$ cat src/rtl/led_step_ctrl.sv
// Step-strobe generator for the 8-bit LED shifter: conditions three push-buttons
// and turns the board clock into step strobes with a selectable rate, direction and run state.
module led_step_ctrl #(
  parameter int DEB_CYCLES = 1_000_000,
  parameter int BASE_DIV   = 6_250_000
) (
  input  logic       clk,
  input  logic       rst,
  input  logic       btn_speed,
  input  logic       btn_dir,
  input  logic       btn_pause,
  output logic       step,
  output logic       dir,
  output logic [1:0] speed,
  output logic       running
);

  localparam int PW = $clog2(BASE_DIV);
  localparam int DW = (DEB_CYCLES > 1) ? $clog2(DEB_CYCLES) : 1;

  localparam int B_SPEED = 0;
  localparam int B_DIR   = 1;
  localparam int B_PAUSE = 2;

  typedef enum logic {
    ST_RUN   = 1'b0,
    ST_PAUSE = 1'b1
  } run_state_e;

  logic [2:0]    btn_raw;
  logic [2:0]    sync1_q;
  logic [2:0]    sync2_q;
  logic [2:0]    deb_q;
  logic [2:0]    deb_d;
  logic [2:0]    deb_prev_q;
  logic [2:0]    press;
  logic [DW-1:0] deb_cnt_q [3];
  logic [DW-1:0] deb_cnt_d [3];

  run_state_e    state_q;
  run_state_e    state_d;

  logic          dir_q;
  logic          dir_d;
  logic [1:0]    speed_q;
  logic [1:0]    speed_d;
  logic [PW-1:0] presc_q;
  logic [PW-1:0] presc_d;
  logic [PW-1:0] period_m1;
  logic          step_q;
  logic          step_d;

  assign btn_raw = {btn_pause, btn_dir, btn_speed};

  // Two-flop synchroniser; reset too, so a held button re-debounces from 0.
  always_ff @(posedge clk) begin
    if (rst) begin
      sync1_q <= '0;
      sync2_q <= '0;
    end else begin
      sync1_q <= btn_raw;
      sync2_q <= sync1_q;
    end
  end

  // A level is accepted only after DEB_CYCLES consecutive disagreeing samples.
  always_comb begin
    for (int i = 0; i < 3; i++) begin
      deb_d[i]     = deb_q[i];
      deb_cnt_d[i] = '0;
      if (sync2_q[i] != deb_q[i]) begin
        if (deb_cnt_q[i] == DW'(DEB_CYCLES - 1)) begin
          deb_d[i] = sync2_q[i];
        end else begin
          deb_cnt_d[i] = deb_cnt_q[i] + DW'(1);
        end
      end
    end
  end

  always_ff @(posedge clk) begin
    if (rst) begin
      deb_q      <= '0;
      deb_prev_q <= '0;
      for (int i = 0; i < 3; i++) begin
        deb_cnt_q[i] <= '0;
      end
    end else begin
      deb_q      <= deb_d;
      deb_prev_q <= deb_q;
      for (int i = 0; i < 3; i++) begin
        deb_cnt_q[i] <= deb_cnt_d[i];
      end
    end
  end

  assign press = deb_q & ~deb_prev_q;

  // Run/pause FSM: state register.
  always_ff @(posedge clk) begin
    if (rst) begin
      state_q <= ST_RUN;
    end else begin
      state_q <= state_d;
    end
  end

  // Run/pause FSM: next state.
  always_comb begin
    state_d = state_q;
    if (press[B_PAUSE]) begin
      state_d = (state_q == ST_RUN) ? ST_PAUSE : ST_RUN;
    end
  end

  // Run/pause FSM: outputs.
  always_comb begin
    running = (state_q == ST_RUN);
  end

  always_comb begin
    dir_d   = dir_q;
    speed_d = speed_q;
    if (press[B_DIR]) begin
      dir_d = ~dir_q;
    end
    if (press[B_SPEED]) begin
      speed_d = speed_q + 2'd1;
    end
  end

  always_comb begin
    period_m1 = PW'((BASE_DIV >> speed_q) - 1);
  end

  // The prescaler follows the pre-press run state, so a pause press on the
  // wrap cycle still emits that step; a speed press beats the wrap.
  always_comb begin
    presc_d = presc_q;
    step_d  = 1'b0;
    if (press[B_SPEED]) begin
      presc_d = '0;
    end else if (state_q == ST_RUN) begin
      if (presc_q >= period_m1) begin
        presc_d = '0;
        step_d  = 1'b1;
      end else begin
        presc_d = presc_q + PW'(1);
      end
    end
  end

  always_ff @(posedge clk) begin
    if (rst) begin
      dir_q   <= 1'b0;
      speed_q <= 2'd0;
      presc_q <= '0;
      step_q  <= 1'b0;
    end else begin
      dir_q   <= dir_d;
      speed_q <= speed_d;
      presc_q <= presc_d;
      step_q  <= step_d;
    end
  end

  assign step  = step_q;
  assign dir   = dir_q;
  assign speed = speed_q;

endmodule

$ cat config.mk
export PLATFORM = asap7
export DESIGN_NAME = led_step_ctrl
export DESIGN_NICKNAME = d
export VERILOG_FILES = /design/src/rtl/led_step_ctrl.sv
export SDC_FILE = /design/constraint.sdc
export NUM_CORES = 1
export LEC_CHECK = 0
export BUFFER_PORTS_ARGS = -buffer_cell BUFx4_ASAP7_75t_R
export CAP_MARGIN = 30
export CORE_MARGIN = 2.5
export CORE_UTILIZATION = 56
export CORNER = BC
export CTS_CLUSTER_SIZE = 24
export DETAILED_ROUTE_END_ITERATION = 7
export PLACE_DENSITY_LB_ADDON = 0.05
export SLEW_MARGIN = 40
export SYNTH_ARGS = -nofsm -noshare
export SYNTH_HDL_FRONTEND = slang
export SYNTH_SLANG_ARGS = --single-unit
$ cat constraint.sdc
# times in ps, capacitances in fF
create_clock -name clk -period 285 [get_ports clk]
set_input_delay 57 -clock clk [delete_from_list [all_inputs] [get_ports clk]]
set_output_delay 57 -clock clk [all_outputs]
set_load 2 [all_outputs]
== Word-level counts from Yosys, hierarchy flattened ==
Memory sizes are Yosys's and may differ from the RTL's.
Index checks and enable logic that the tools add are counted.
Word-level totals
  bits in registers: 40
  memories kept: 1
  bits in writable memories: 60
  output and inout bits: 5
Cells by class
  bitwise logic cells: 7
  eq/ne operators: 6
  muxes and demuxes: 15
  $lt $le $gt $ge: 1
  reductions and logical operators: 5
  $add $sub $neg: 6
  shift operators: 1
Memories
  deb_cnt_q: words 3, bits a word 20, rd ports 3, clocked after Yosys merged registers in 0, write ports 3, RTL line 37  | logic [DW-1:0] deb_cnt_q [3];
Operator list (number)
  two-way mux 20 bit: 9
  adder 20 x 1 -> 20 bit, second input constant: 3
  equality test 20 bit, second input constant: 3
  adder 23 x 1 -> 23 bit, second input constant: 1
  greater-or-equal comparator 23 bit: 1
  two-way mux 23 bit: 1
  >> shifter 23 x 2 -> 23 bit, first input constant: 1
  subtractor 23 x 2 -> 23 bit, second input constant: 1
  AND reduction 2 bit: 3
  two-way mux 1 bit: 5
  AND 3 bit: 1
  inequality test 1 bit: 3
  inverter 3 bit: 1
  bitwise OR 1 bit: 3
  OR reduction 3 bit: 1
  adder 2 x 1 -> 2 bit, second input constant: 1
  inverter 1 bit: 2
  OR reduction 2 bit: 1

== Logic depth before layout (Yosys ltp) ==
Gate-level depths: netlist of the first run.
  depth in word-level cells: 4
  gate-level depth with buffers: 10

== Worst setup path after synthesis of the first run ==
Ideal clock, no wire load.
  path kind: reg-to-reg
  from: memory deb_cnt_q[0][40] in the netlist's numbering
  to: memory deb_cnt_q[0][59] in the netlist's numbering
  path buffers: 0
  path slack: 3.4 ps
  required time: 270.0 ps
  clock period less this slack: 281.6 ps
  library setup time: 15.0 ps
  stages on the path, launching flop included: 8
  arrival time: 266.6 ps
  cell sequence: DFFHQNx1 > OR5x1 > OR5x1 > OR5x1 > OR4x2 > OR2x2 > XOR2x2 > AND2x2
RTL lines (RTL line)
  start, declared: 37

== Worst setup path after layout of the first run ==
  from: register presc_q[4]
  to: register presc_q[20]
Between the ends
  longest elaborated chain between the ends: 2
  elaborated cells between the ends (all ways): 3
RTL lines
  start, declared: RTL line 47  | logic [PW-1:0] presc_q;
  start signal, assigned: RTL line 162  | presc_q <= presc_d;
  adder 23 x 1 -> 23 bit or greater-or-equal comparator 23 bit (tied branches): RTL line 148, 144
  two-way mux 23 bit (*): RTL line 144  | if (presc_q >= period_m1) begin
Mark *: on every way between the ends. The rest lies on a longest branch, timed or not.
A chain may end at the register's enable or synchronous reset.

==> results of run 1 <==
-- final cells by class --
| class | count | area, um2 |
|---|---|---|
| clock buffers | 12 | 1.62 |
| clock inverters | 4 | 0.437 |
| fillers | 572 | 41.8 |
| inverters | 37 | 1.62 |
| multi-input cells | 342 | 34.7 |
| flip-flops and latches | 100 | 29.2 |
| well taps | 78 | 2.27 |
| repair buffers | 29 | 2.73 |
-- logic make-up (layout without fill, tap and decap cells) --
kind of cell | after synthesis | in the layout
compound gates | 41 | 41
simple gates | 268 | 268
xor+xnor | 32 | 32
fa+ha+maj | 1 | 1
flops | 100 | 100
buf+inv | 57 | 82
-- synth_stat cells (all sizes together) --
master,n,share of area [%]
DFFHQN,100,44
AND3,63,8.2
NAND2,45,5.9
OR3,38,5.1
INV,37,2.4
AND2,27,3.5
OR2,25,3.4
BUF,20,2.2
XNOR2,19,4.6
AND4,16,2.4
OR4,16,2.5
NOR2,15,2.0
OR5,15,2.6
XOR2,13,3.1
OAI21,12,2.1
AO21,9,1.2
OA21,7,1.1
AND5,5,0.87
OA211,5,0.87
AO221,3,0.65
NOR3,3,0.72
AO32,2,0.35
AOI21,2,0.35
AO22,1,0.20
MAJ,1,0.20
-- per-stage QoR --
| step | hold WS [ps] | utilization (%) | cells | cell area [um2] |
|---|---|---|---|---|
| CTS | 20.2 | 63.4 | 602 | 72.5 |
| detailed placement | 33.1 | 61.6 | 586 | 70.4 |
| finish | 22.1 | 63.4 | 602 | 72.5 |
| floorplan | 32.8 | - | 499 | 66.9 |
| global placement | 32.9 | 61.6 | 586 | 70.4 |
| global route | 17.9 | 63.4 | 602 | 72.5 |
-- final timing paths --
check / start / endpoint / slack [ps] / depth (start not counted)
setup / recovery: presc_q[4]$_SDFFE_PP0N_ / presc_q[20]$_SDFFE_PP0N_ / 16 / 8
hold / removal: btn_dir / sync1_q[1]$_SDFF_PP0_ / 22 / 2
setup reg to reg: presc_q[4]$_SDFFE_PP0N_ / presc_q[20]$_SDFFE_PP0N_ / 16 / 8
hold reg to reg: sync1_q[2]$_SDFF_PP0_ / sync2_q[2]$_SDFF_PP0_ / 33 / 1
-- power by group through the flow --
stage               logic [mW]  clock network [mW]  registers [mW]
floorplan               0.0152                   0           0.553
finish                  0.0196               0.351           0.530
global route            0.0205               0.369           0.531
global placement        0.0194                   0           0.552
CTS                     0.0196               0.356           0.530
detailed placement      0.0196                   0           0.552
-- registers in the layout, summed over array words and instances (netlist names) --
register / count
state_q: 1
speed: 2
step: 1
deb_prev_q: 3
deb_q: 3
sync1_q: 3
sync2_q: 3
deb_cnt_q: 60
dir: 1
presc_q: 23
-- routing by layer --
layer | GRT usage [%] | share of wire (%) | vias to the layer above
M1 | - | - | 1769
M2 | 10.2 | 42 | 2276
M3 | 9.99 | 51 | 116
M4 | 2.05 | 5.9 | 20
M5 | 1.05 | 1.3 | 0
M6 | 0 | 0 | 0
M7 | 0 | 0 | -
==> key figures, run 1 <==
Routing
  • Routed len/inst: 1.63 um
  • M3 wire len: 500 um
  • First-pass detailed-route iteration total: 4
  • WL M4: 58 um
  • Antenna Nets Post-Route: 0
  • Initial drt markers: 143
  • Average vias per placed instance: 6.95
  • Post-Route WL: 984 um
  • Remaining DRCs: 0
  • Total vias in the final route: 4181
  • M2 wire length: 412 um

Power and ir drop
  • Clock power share: 39.0%
  • Internal: 696 uW
  • P_sw: 205 uW
  • Part of the power in combinational logic: 2.2%
  • Peak supply drop: 8.11 mV
  • Fraction of power spent switching nets: 22.7%
  • Total power: 901 uW
  • Sequential power share: 58.9%
  • Power Density: 12400 mW/mm2
  • Static leakage: 47.8 nW

Clock tree
  • Postcts setup bufs: 0
  • Clock Path Buffers: 2
  • Clock latency on the worst-skew pair: 50 ps
  • Clk slew on worst S/H paths: 23 ps
  • CTS buffer count: 9
  • Resized cells post-CTS: 0
  • H-tree depth: 3
  • Hold_buf cts: 0
  • Clock Sinks: 100
  • Root Driver: BUFx4
  • CTS tree: built

Synth
  • Largest family of logic cells by synthesized area: simple AND/OR/NAND/NOR gates
  • Library cells used by synthesis: 29
  • Compound-Gate Fraction of Synth Area: 6.76%
  • Synth Warn #: 2
  • #FFs+latches synth: 100
  • Xor/xnor cell area share of the yosys netlist: 7.67%
  • Post-synthesis simple-gate area fraction: 37.2%
  • Sequential element share of the synthesized area: 43.6%
  • Cell count after synthesis: 499
  • Fraction of the mapped netlist area in adder cells: 0.196%
  • Synthesized area per cell: 0.134 um2
  • Syn Nets: 504
  • Post-synth design cell area: 66.9 um2

Place
  • I/O Buffers: 9
  • RePlAce Congestion: 0.514
  • Place WS: 17.5 ps
  • HPWL Detailed: 700 um

Timing
  • Hold Vio Cnt, Final: 0
  • Setup_tns: 0 ps
  • Worst slew pin tran: 121 ps
  • Setup violators final: 0
  • Final min period: 269 ps
  • Clk_skew: 3.57 ps
  • Slew Limit Fails: 0
  • RSZ-0062 raised after global routing: false
  • Crit share post-route: 94.4%
  • Max Fclk: 3.72 GHz
  • Final worst slack: 16.0 ps
  • Relative slew slack: 62.3%

Layout
  • Most frequent cells in the layout: DFFHQNx1 (100), AND3x1 (63), NAND2x1 (45), INVx1 (37), OR3x1 (36)
  • Antenna fix cells: 0
  • Nets: 524
  • Area Growth Syn to Fin: 8.37%
  • Layout cell share with drive strength beyond 1: 27.7%
  • Leading cell type in the layout, fill and taps excluded: DFFHQNx1

Run
  • Max_cap viols: 0

Setup path
  • Kind of critical path: flop to flop
  • CP startpoint kind: flop
  • Max stage delay cell, worst path: DFFHQNx1
  • Cells along the critical path: OR3x1 -> OR5x1 -> OR4x1 -> OR4x1 -> BUFx3 -> OR3x1 -> XNOR2x2 -> AND3x1
  • Data arrival, critical path: 311 ps
  • Req. time, crit path: 327 ps
  • Crit path max fanout: 5
  • WP buf/inv: 1
  • Delay-heaviest family, CP: simple AND/OR/NAND/NOR gates
  • Crit end category: flop
  • Max incr delay on CP: 46 ps

Global route
  • Pin count of the biggest net entering global routing: 25
  • First-pass GRT wire length: 1.66 mm
  • Vias in the first global route: 3960
  • GRT Util Overall: 4.82%
  • Remaining global-route overflow: 0

Die
  • Die H: 15.9 um
  • Die area: 254 um2
  • Initial Util: 58.5%
  • Core Footprint: 114 um2
  • Row count: 39
  • I/O pin count: 10
  • Die X: 15.9 um

Run status
  • Status: finished, final reports clean

Worst hold path
  • Hold Path Class: input pin to flop
No activity file was read; power rests on OpenSTA's default activity.
==> run 2: changes to the inputs <==
CORE_ASPECT_RATIO = 0.8   (was not set)
==> run 2 against run 1 <==
  * Critical endpoint unchanged
  * Highest routed layer unchanged
  * Register-to-register slack hardly changed
  * Cell area down 1.1%
  * Routed wire length fell by 1.3%
  * Global-route usage hardly changed
  * Total power decreased by 7.0%
  * Hold slack improved by 1.8 ps
  * Die area up 0.27%
==> key figures, run 2 (synthesis gave the netlist of run 1 again) <==
Power and ir drop
  • P_sw: 186 uW (was 205 uW)
  • Power Density: 11700 mW/mm2 (was 12400 mW/mm2)
  • Internal: 652 uW (was 696 uW)
  • Sequential power share: 63.3% (was 58.9%)
  • Peak supply drop: 3.08 mV (was 8.11 mV)
  • Part of the power in combinational logic: 2.3% (was 2.2%)
  • Static leakage: 47.1 nW (was 47.8 nW)
  • Clock power share: 34.4% (was 39.0%)
  • Fraction of power spent switching nets: 22.2% (was 22.7%)

Clock tree
  • Clock Sinks: 100 (unchanged)
  • Clk slew on worst S/H paths: 21 ps (was 23 ps)
  • CTS buffer count: 9 (unchanged)
  • Postcts setup bufs: 0 (unchanged)
  • CTS tree: built (unchanged)
  • Clock Path Buffers: 2 (unchanged)
  • H-tree depth: 3 (unchanged)
  • Clock latency on the worst-skew pair: 49 ps (was 50 ps)
  • Resized cells post-CTS: 0 (unchanged)
  • Root Driver: BUFx4 (unchanged)
  • Hold_buf cts: 0 (unchanged)

Global route
  • Remaining global-route overflow: 0 (unchanged)
  • Pin count of the biggest net entering global routing: 25 (unchanged)
  • Vias in the first global route: 3945 (was 3960)
  • First-pass GRT wire length: 1.68 mm (was 1.66 mm)
  • GRT Util Overall: 4.79% (was 4.82%)

Layout
  • Most frequent cells in the layout: DFFHQNx1 (100), AND3x1 (63), NAND2x1 (45), INVx1 (37), OR3x1 (36) (unchanged)
  • Layout cell share with drive strength beyond 1: 27.4% (was 27.7%)
  • Antenna fix cells: 0 (unchanged)
  • Largest registers: deb_cnt_q (60), presc_q (23) (unchanged)
  • Nets: 524 (unchanged)
  • Max FFs per register: 60 (unchanged)
  • Largest Register: deb_cnt_q (unchanged)
  • Post-Layout Cell Count: 592 (was 602)
  • Leading cell type in the layout, fill and taps excluded: DFFHQNx1 (unchanged)
  • Area Growth Syn to Fin: 7.15% (was 8.37%)
  • # fillers: 612 (was 572)

Timing
  • Setup_tns: 0 ps (unchanged)
  • Relative slew slack: 62.5% (was 62.3%)
  • Clk_skew: 4.23 ps (was 3.57 ps)
  • RSZ-0062 raised after global routing: false (unchanged)
  • Hold Vio Cnt, Final: 0 (unchanged)
  • Setup violators final: 0 (unchanged)
  • Slew Limit Fails: 0 (unchanged)
  • Crit share post-route: 94.3% (was 94.4%)
  • Max Fclk: 3.72 GHz (about the same)
  • Final min period: 269 ps (about the same)
  • Worst slew pin tran: 120 ps (was 121 ps)

Place
  • HPWL Detailed: 701 um (was 700 um)
  • RePlAce Congestion: 0.527 (was 0.514)
  • Placed insts: 578 (was 586)
  • I/O Buffers: 9 (unchanged)

Routing
  • Post-Route WL: 971 um (was 984 um)
  • Remaining DRCs: 0 (unchanged)
  • Antenna Nets Post-Route: 0 (unchanged)
  • Initial drt markers: 135 (was 143)
  • Total vias in the final route: 4164 (was 4181)
  • First-pass detailed-route iteration total: 4 (unchanged)
  • Routed len/inst: 1.64 um (was 1.63 um)
  • Average vias per placed instance: 7.03 (was 6.95)

Setup path
  • Crit path max fanout: 5 (unchanged)
  • RR Endpoint: presc_q[20]$_SDFFE_PP0N_ (unchanged)
  • Req. time, crit path: 325 ps (was 327 ps)
  • R2R cell count: 8 (unchanged)
  • FF-to-FF Start: presc_q[4]$_SDFFE_PP0N_ (unchanged)
  • Crit end category: flop (unchanged)
  • CP startpoint kind: flop (unchanged)
  • Reg-to-reg setup timing slack: 16 ps (about the same)
  • Kind of critical path: flop to flop (unchanged)
  • Data arrival, critical path: 309 ps (was 311 ps)

Die
  • Die H: 14.8 um (was 15.9 um)
  • Core Footprint: 115 um2 (was 114 um2)
  • Die X: 17.2 um (was 15.9 um)
  • Initial Util: 58.3% (was 58.5%)
  • Die area: 254 um2 (about the same)
  • I/O pin count: 10 (unchanged)
  • Row count: 35 (was 39)

Worst hold path
  • Hold Path Class: input pin to flop (unchanged)
  • Hold Crit Start: btn_dir (unchanged)
  • Hold Path Depth: 2 (unchanged)
  • Hold EP: sync1_q[1]$_SDFF_PP0_ (unchanged)

Run
  • Max_cap viols: 0 (unchanged)

Run status
  • Status: finished, final reports clean (unchanged)
[run 2: metrics by stage]
stage / total power, mW / util (%) / hold slack (ps) / area, um2 / setup slack, ps
2_1_floorplan: 0.568 / - / 32.8 / 66.9 / 3.40
3_3_place_gp: 0.571 / 61.1 / 33.1 / 70.1 / 15.4
3_5_place_dp: 0.572 / 61.1 / 33.2 / 70.1 / 16.0
4_1_cts: 0.844 / 62.4 / 22.1 / 71.7 / 17.0
5_1_grt: 0.860 / 62.4 / 21.1 / 71.7 / 9.71
6_report: 0.838 / 62.4 / 24.0 / 71.7 / 16.2
[run 2: cell type report]
| type | instances | area (um2) | area share (%) |
|---|---|---|---|
| clock buffer | 11 | 1.27 | 1.77 |
| sequential | 100 | 29.2 | 40.7 |
| tap | 70 | 2.04 | 2.85 |
| inverter | 37 | 1.62 | 2.26 |
| clock inverter | 3 | 0.262 | 0.366 |
| multi-input combinational | 342 | 34.7 | 48.4 |
| timing repair buffer | 29 | 2.67 | 3.72 |
[run 2: worst max-delay path, stage by stage (launching register included)]
cell      delay, ps
DFFHQNx1         46
OR3x1            25
OR5x1            45
OR4x1            34
OR4x1            31
BUFx3            18
OR3x1            22
XNOR2x2          21
AND3x1           18
[run 2: layer usage]
metal	wire (um)	up-vias	global-route usage, %
M1	-	1767	-
M2	436	2219	11.0
M3	458	163	9.38
M4	64	15	1.95
M5	11	0	0.875
M6	0	0	0
M7	0	-	0
[run 2: power by group through the flow]
stage               clock [mW]  sequential (mW)  combinational (mW)
floorplan                    0            0.553              0.0152
global placement             0            0.552              0.0191
detailed placement           0            0.552              0.0193
CTS                      0.294            0.531              0.0193
global route             0.309            0.531              0.0202
finish                   0.288            0.531              0.0191
[run 2: worst max path at each step]
stage	slack, ps	cells after the start	start	end
2_1_floorplan	3	7	deb_cnt_q[0][40]$_SDFF_PP0_	deb_cnt_q[0][59]$_SDFF_PP0_
3_3_place_gp	15	7	presc_q[4]$_SDFFE_PP0N_	presc_q[21]$_SDFFE_PP0N_
3_5_place_dp	16	7	presc_q[4]$_SDFFE_PP0N_	presc_q[21]$_SDFFE_PP0N_
4_1_cts	17	8	presc_q[4]$_SDFFE_PP0N_	presc_q[20]$_SDFFE_PP0N_
5_1_grt	10	7	presc_q[4]$_SDFFE_PP0N_	presc_q[21]$_SDFFE_PP0N_
6_report	16	8	presc_q[4]$_SDFFE_PP0N_	presc_q[20]$_SDFFE_PP0N_
==> run 3: changes to the inputs <==
CORE_UTILIZATION = 50   (was 56)
==> run 3 against run 2 <==
  * Count of clock-buffer cells in the layout decreased by 1
  * Routed wire length grew 3.4%
  * Die area up 8.2%
  * Non-clock buffer count up 2
  * Clock skew is 0.071 ps lower
  * Register-to-register slack better by 2 ps
  * Hold slack lost 3.3 ps
  * Final cell count is 1.4% higher
  * Critical endpoint is now deb_cnt_q[0][59]$_SDFF_PP0_
  * Largest cell class unchanged
  * Highest routed layer unchanged
==> key figures, run 3 (synthesis gave the netlist of run 1 again) <==
Timing
  • Hold Vio Cnt, Final: 0 (unchanged)
  • Setup violators final: 0 (unchanged)
  • Relative slew slack: 61.2% (was 62.5%)
  • RSZ-0062 raised after global routing: false (unchanged)
  • Setup_tns: 0 ps (unchanged)
  • Crit share post-route: 93.5% (was 94.3%)
  • Worst slew pin tran: 124 ps (was 120 ps)
  • Max Fclk: 3.75 GHz (was 3.72 GHz)
  • Clk_skew: 4.16 ps (was 4.23 ps)
  • Slew Limit Fails: 0 (unchanged)
  • Final min period: 266 ps (was 269 ps)
  • Final worst slack: 18.6 ps (was 16.2 ps)

Power and ir drop
  • Peak supply drop: 3.69 mV (was 3.08 mV)
  • Static leakage: 48.2 nW (was 47.1 nW)
  • Power Density: 12200 mW/mm2 (was 11700 mW/mm2)
  • Total power: 892 uW (was 838 uW)

Setup path
  • Most used cell, CP: OR5x1
  • Max incr delay on CP: 46 ps (about the same)
  • Crit end category: flop (unchanged)
  • Kind of critical path: flop to flop (unchanged)
  • Crit path max fanout: 5 (unchanged)
  • Cells along the critical path: OR5x1 -> OR5x1 -> OR5x1 -> OR4x2 -> OR2x2 -> XOR2x2 -> AND2x2 (was OR3x1 -> OR5x1 -> OR4x1 -> OR4x1 -> BUFx3 -> OR3x1 -> XNOR2x2 -> AND3x1)
  • CP startpoint kind: flop (unchanged)
  • Req. time, crit path: 328 ps (was 325 ps)
  • Data arrival, critical path: 309 ps (about the same)
  • Max stage delay cell, worst path: DFFHQNx1 (unchanged)

Die
  • Initial Util: 52.1% (was 58.3%)
  • Die H: 15.3 um (was 14.8 um)
  • I/O pin count: 10 (unchanged)
  • Die area: 275 um2 (was 254 um2)
  • Core Footprint: 128 um2 (was 115 um2)
  • Row count: 37 (was 35)
  • Die X: 17.9 um (was 17.2 um)

Place
  • RePlAce Congestion: 0.527 (about the same)
  • I/O Buffers: 9 (unchanged)
  • HPWL Detailed: 709 um (was 701 um)
  • Place WS: 17.8 ps (was 16.0 ps)
  • Placed insts: 584 (was 578)

Run
  • Max_cap viols: 0 (unchanged)

Layout
  • Post-Layout Cell Count: 600 (was 592)
  • Fin util: 56.9% (was 62.4%)
  • Largest registers: deb_cnt_q (60), presc_q (23) (unchanged)
  • Layout cell share with drive strength beyond 1: 27.9% (was 27.4%)
  • Area Growth Syn to Fin: 9.13% (was 7.15%)
  • Most frequent cells in the layout: DFFHQNx1 (100), AND3x1 (63), NAND2x1 (45), INVx1 (37), OR3x1 (36) (unchanged)
  • Sequential cell area: 29.2 um2 (unchanged)
  • Nets: 526 (was 524)
  • Largest Register: deb_cnt_q (unchanged)
  • Antenna fix cells: 0 (unchanged)
  • Area of the multi-input gates: 34.7 um2 (unchanged)
  • Max FFs per register: 60 (unchanged)
  • Leading cell type in the layout, fill and taps excluded: DFFHQNx1 (unchanged)
  • # fillers: 671 (was 612)

Global route
  • Vias in the first global route: 3923 (was 3945)
  • Remaining global-route overflow: 0 (unchanged)
  • First-pass GRT wire length: 1.70 mm (was 1.68 mm)
  • Pin count of the biggest net entering global routing: 25 (unchanged)
  • GRT Util Overall: 4.57% (was 4.79%)

Routing
  • Routed len/inst: 1.67 um (was 1.64 um)
  • Post-Route WL: 1.00 mm (was 971 um)
  • Average vias per placed instance: 7.00 (was 7.03)
  • Remaining DRCs: 0 (unchanged)
  • Total vias in the final route: 4198 (was 4164)
  • Antenna Nets Post-Route: 0 (unchanged)
  • Initial drt markers: 143 (was 135)
  • First-pass detailed-route iteration total: 3 (was 4)

Run status
  • Status: finished, final reports clean (unchanged)

Clock tree
  • H-tree depth: 3 (unchanged)
  • Hold_buf cts: 0 (unchanged)
  • Clock latency on the worst-skew pair: 51 ps (was 49 ps)
  • Root Driver: BUFx4 (unchanged)
  • Postcts setup bufs: 0 (unchanged)
  • CTS buffer count: 9 (unchanged)
  • Clock Path Buffers: 2 (unchanged)
  • Resized cells post-CTS: 0 (unchanged)
  • Clk slew on worst S/H paths: 23 ps (was 21 ps)
  • Clock Sinks: 100 (unchanged)
  • CTS tree: built (unchanged)

Worst hold path
  • Hold Path Class: input pin to flop (unchanged)
-- run 3: path summary, 6_finish.rpt --
kind	from	endpoint	slack [ps]	cells past startpoint
max	deb_cnt_q[0][42]$_SDFF_PP0_	deb_cnt_q[0][59]$_SDFF_PP0_	19	7
min	btn_speed	sync1_q[0]$_SDFF_PP0_	21	2
max reg2reg	deb_cnt_q[0][42]$_SDFF_PP0_	deb_cnt_q[0][59]$_SDFF_PP0_	19	7
min reg2reg	sync1_q[2]$_SDFF_PP0_	sync2_q[2]$_SDFF_PP0_	32	1
-- run 3: through the flow --
step                area [um2]  hold slack (ps)
CTS                       73.0             18.5
detailed placement        70.6             33.3
finish                    73.0             20.6
global route              73.0             16.3
floorplan                 66.9             32.8
global placement          70.6             33.1
-- run 3: worst max-delay path, delay by kind of cell, from the launching register on --
family / cells / cell delay (ps)
xor+xnor: 1 / 24
flops: 1 / 46
simple gates: 6 / 189
-- run 3: area by class of cell --
| class | count | area share, % |
|---|---|---|
| Clock buffer | 10 | 1.86 |
| Clock inverter | 6 | 1.42 |
| Inverter | 37 | 2.22 |
| Multi-Input combinational cell | 342 | 47.5 |
| Sequential cell | 100 | 39.9 |
| Tap cell | 74 | 2.96 |
| Timing Repair Buffer | 31 | 4.13 |
-- run 3: metal layers --
| layer | global-route usage (%) | routed length (um) |
|---|---|---|
| M2 | 10.2 | 459 |
| M3 | 8.93 | 478 |
| M4 | 1.81 | 47 |
| M5 | 1.27 | 19 |
| M6 | 0 | 0 |
| M7 | 0 | 0 |
-- run 3: power by group --
| part | internal, mW | switching (mW) |
|---|---|---|
| registers | 0.528 | 0.00273 |
| logic | 0.00869 | 0.0107 |
| clock network | 0.141 | 0.202 |
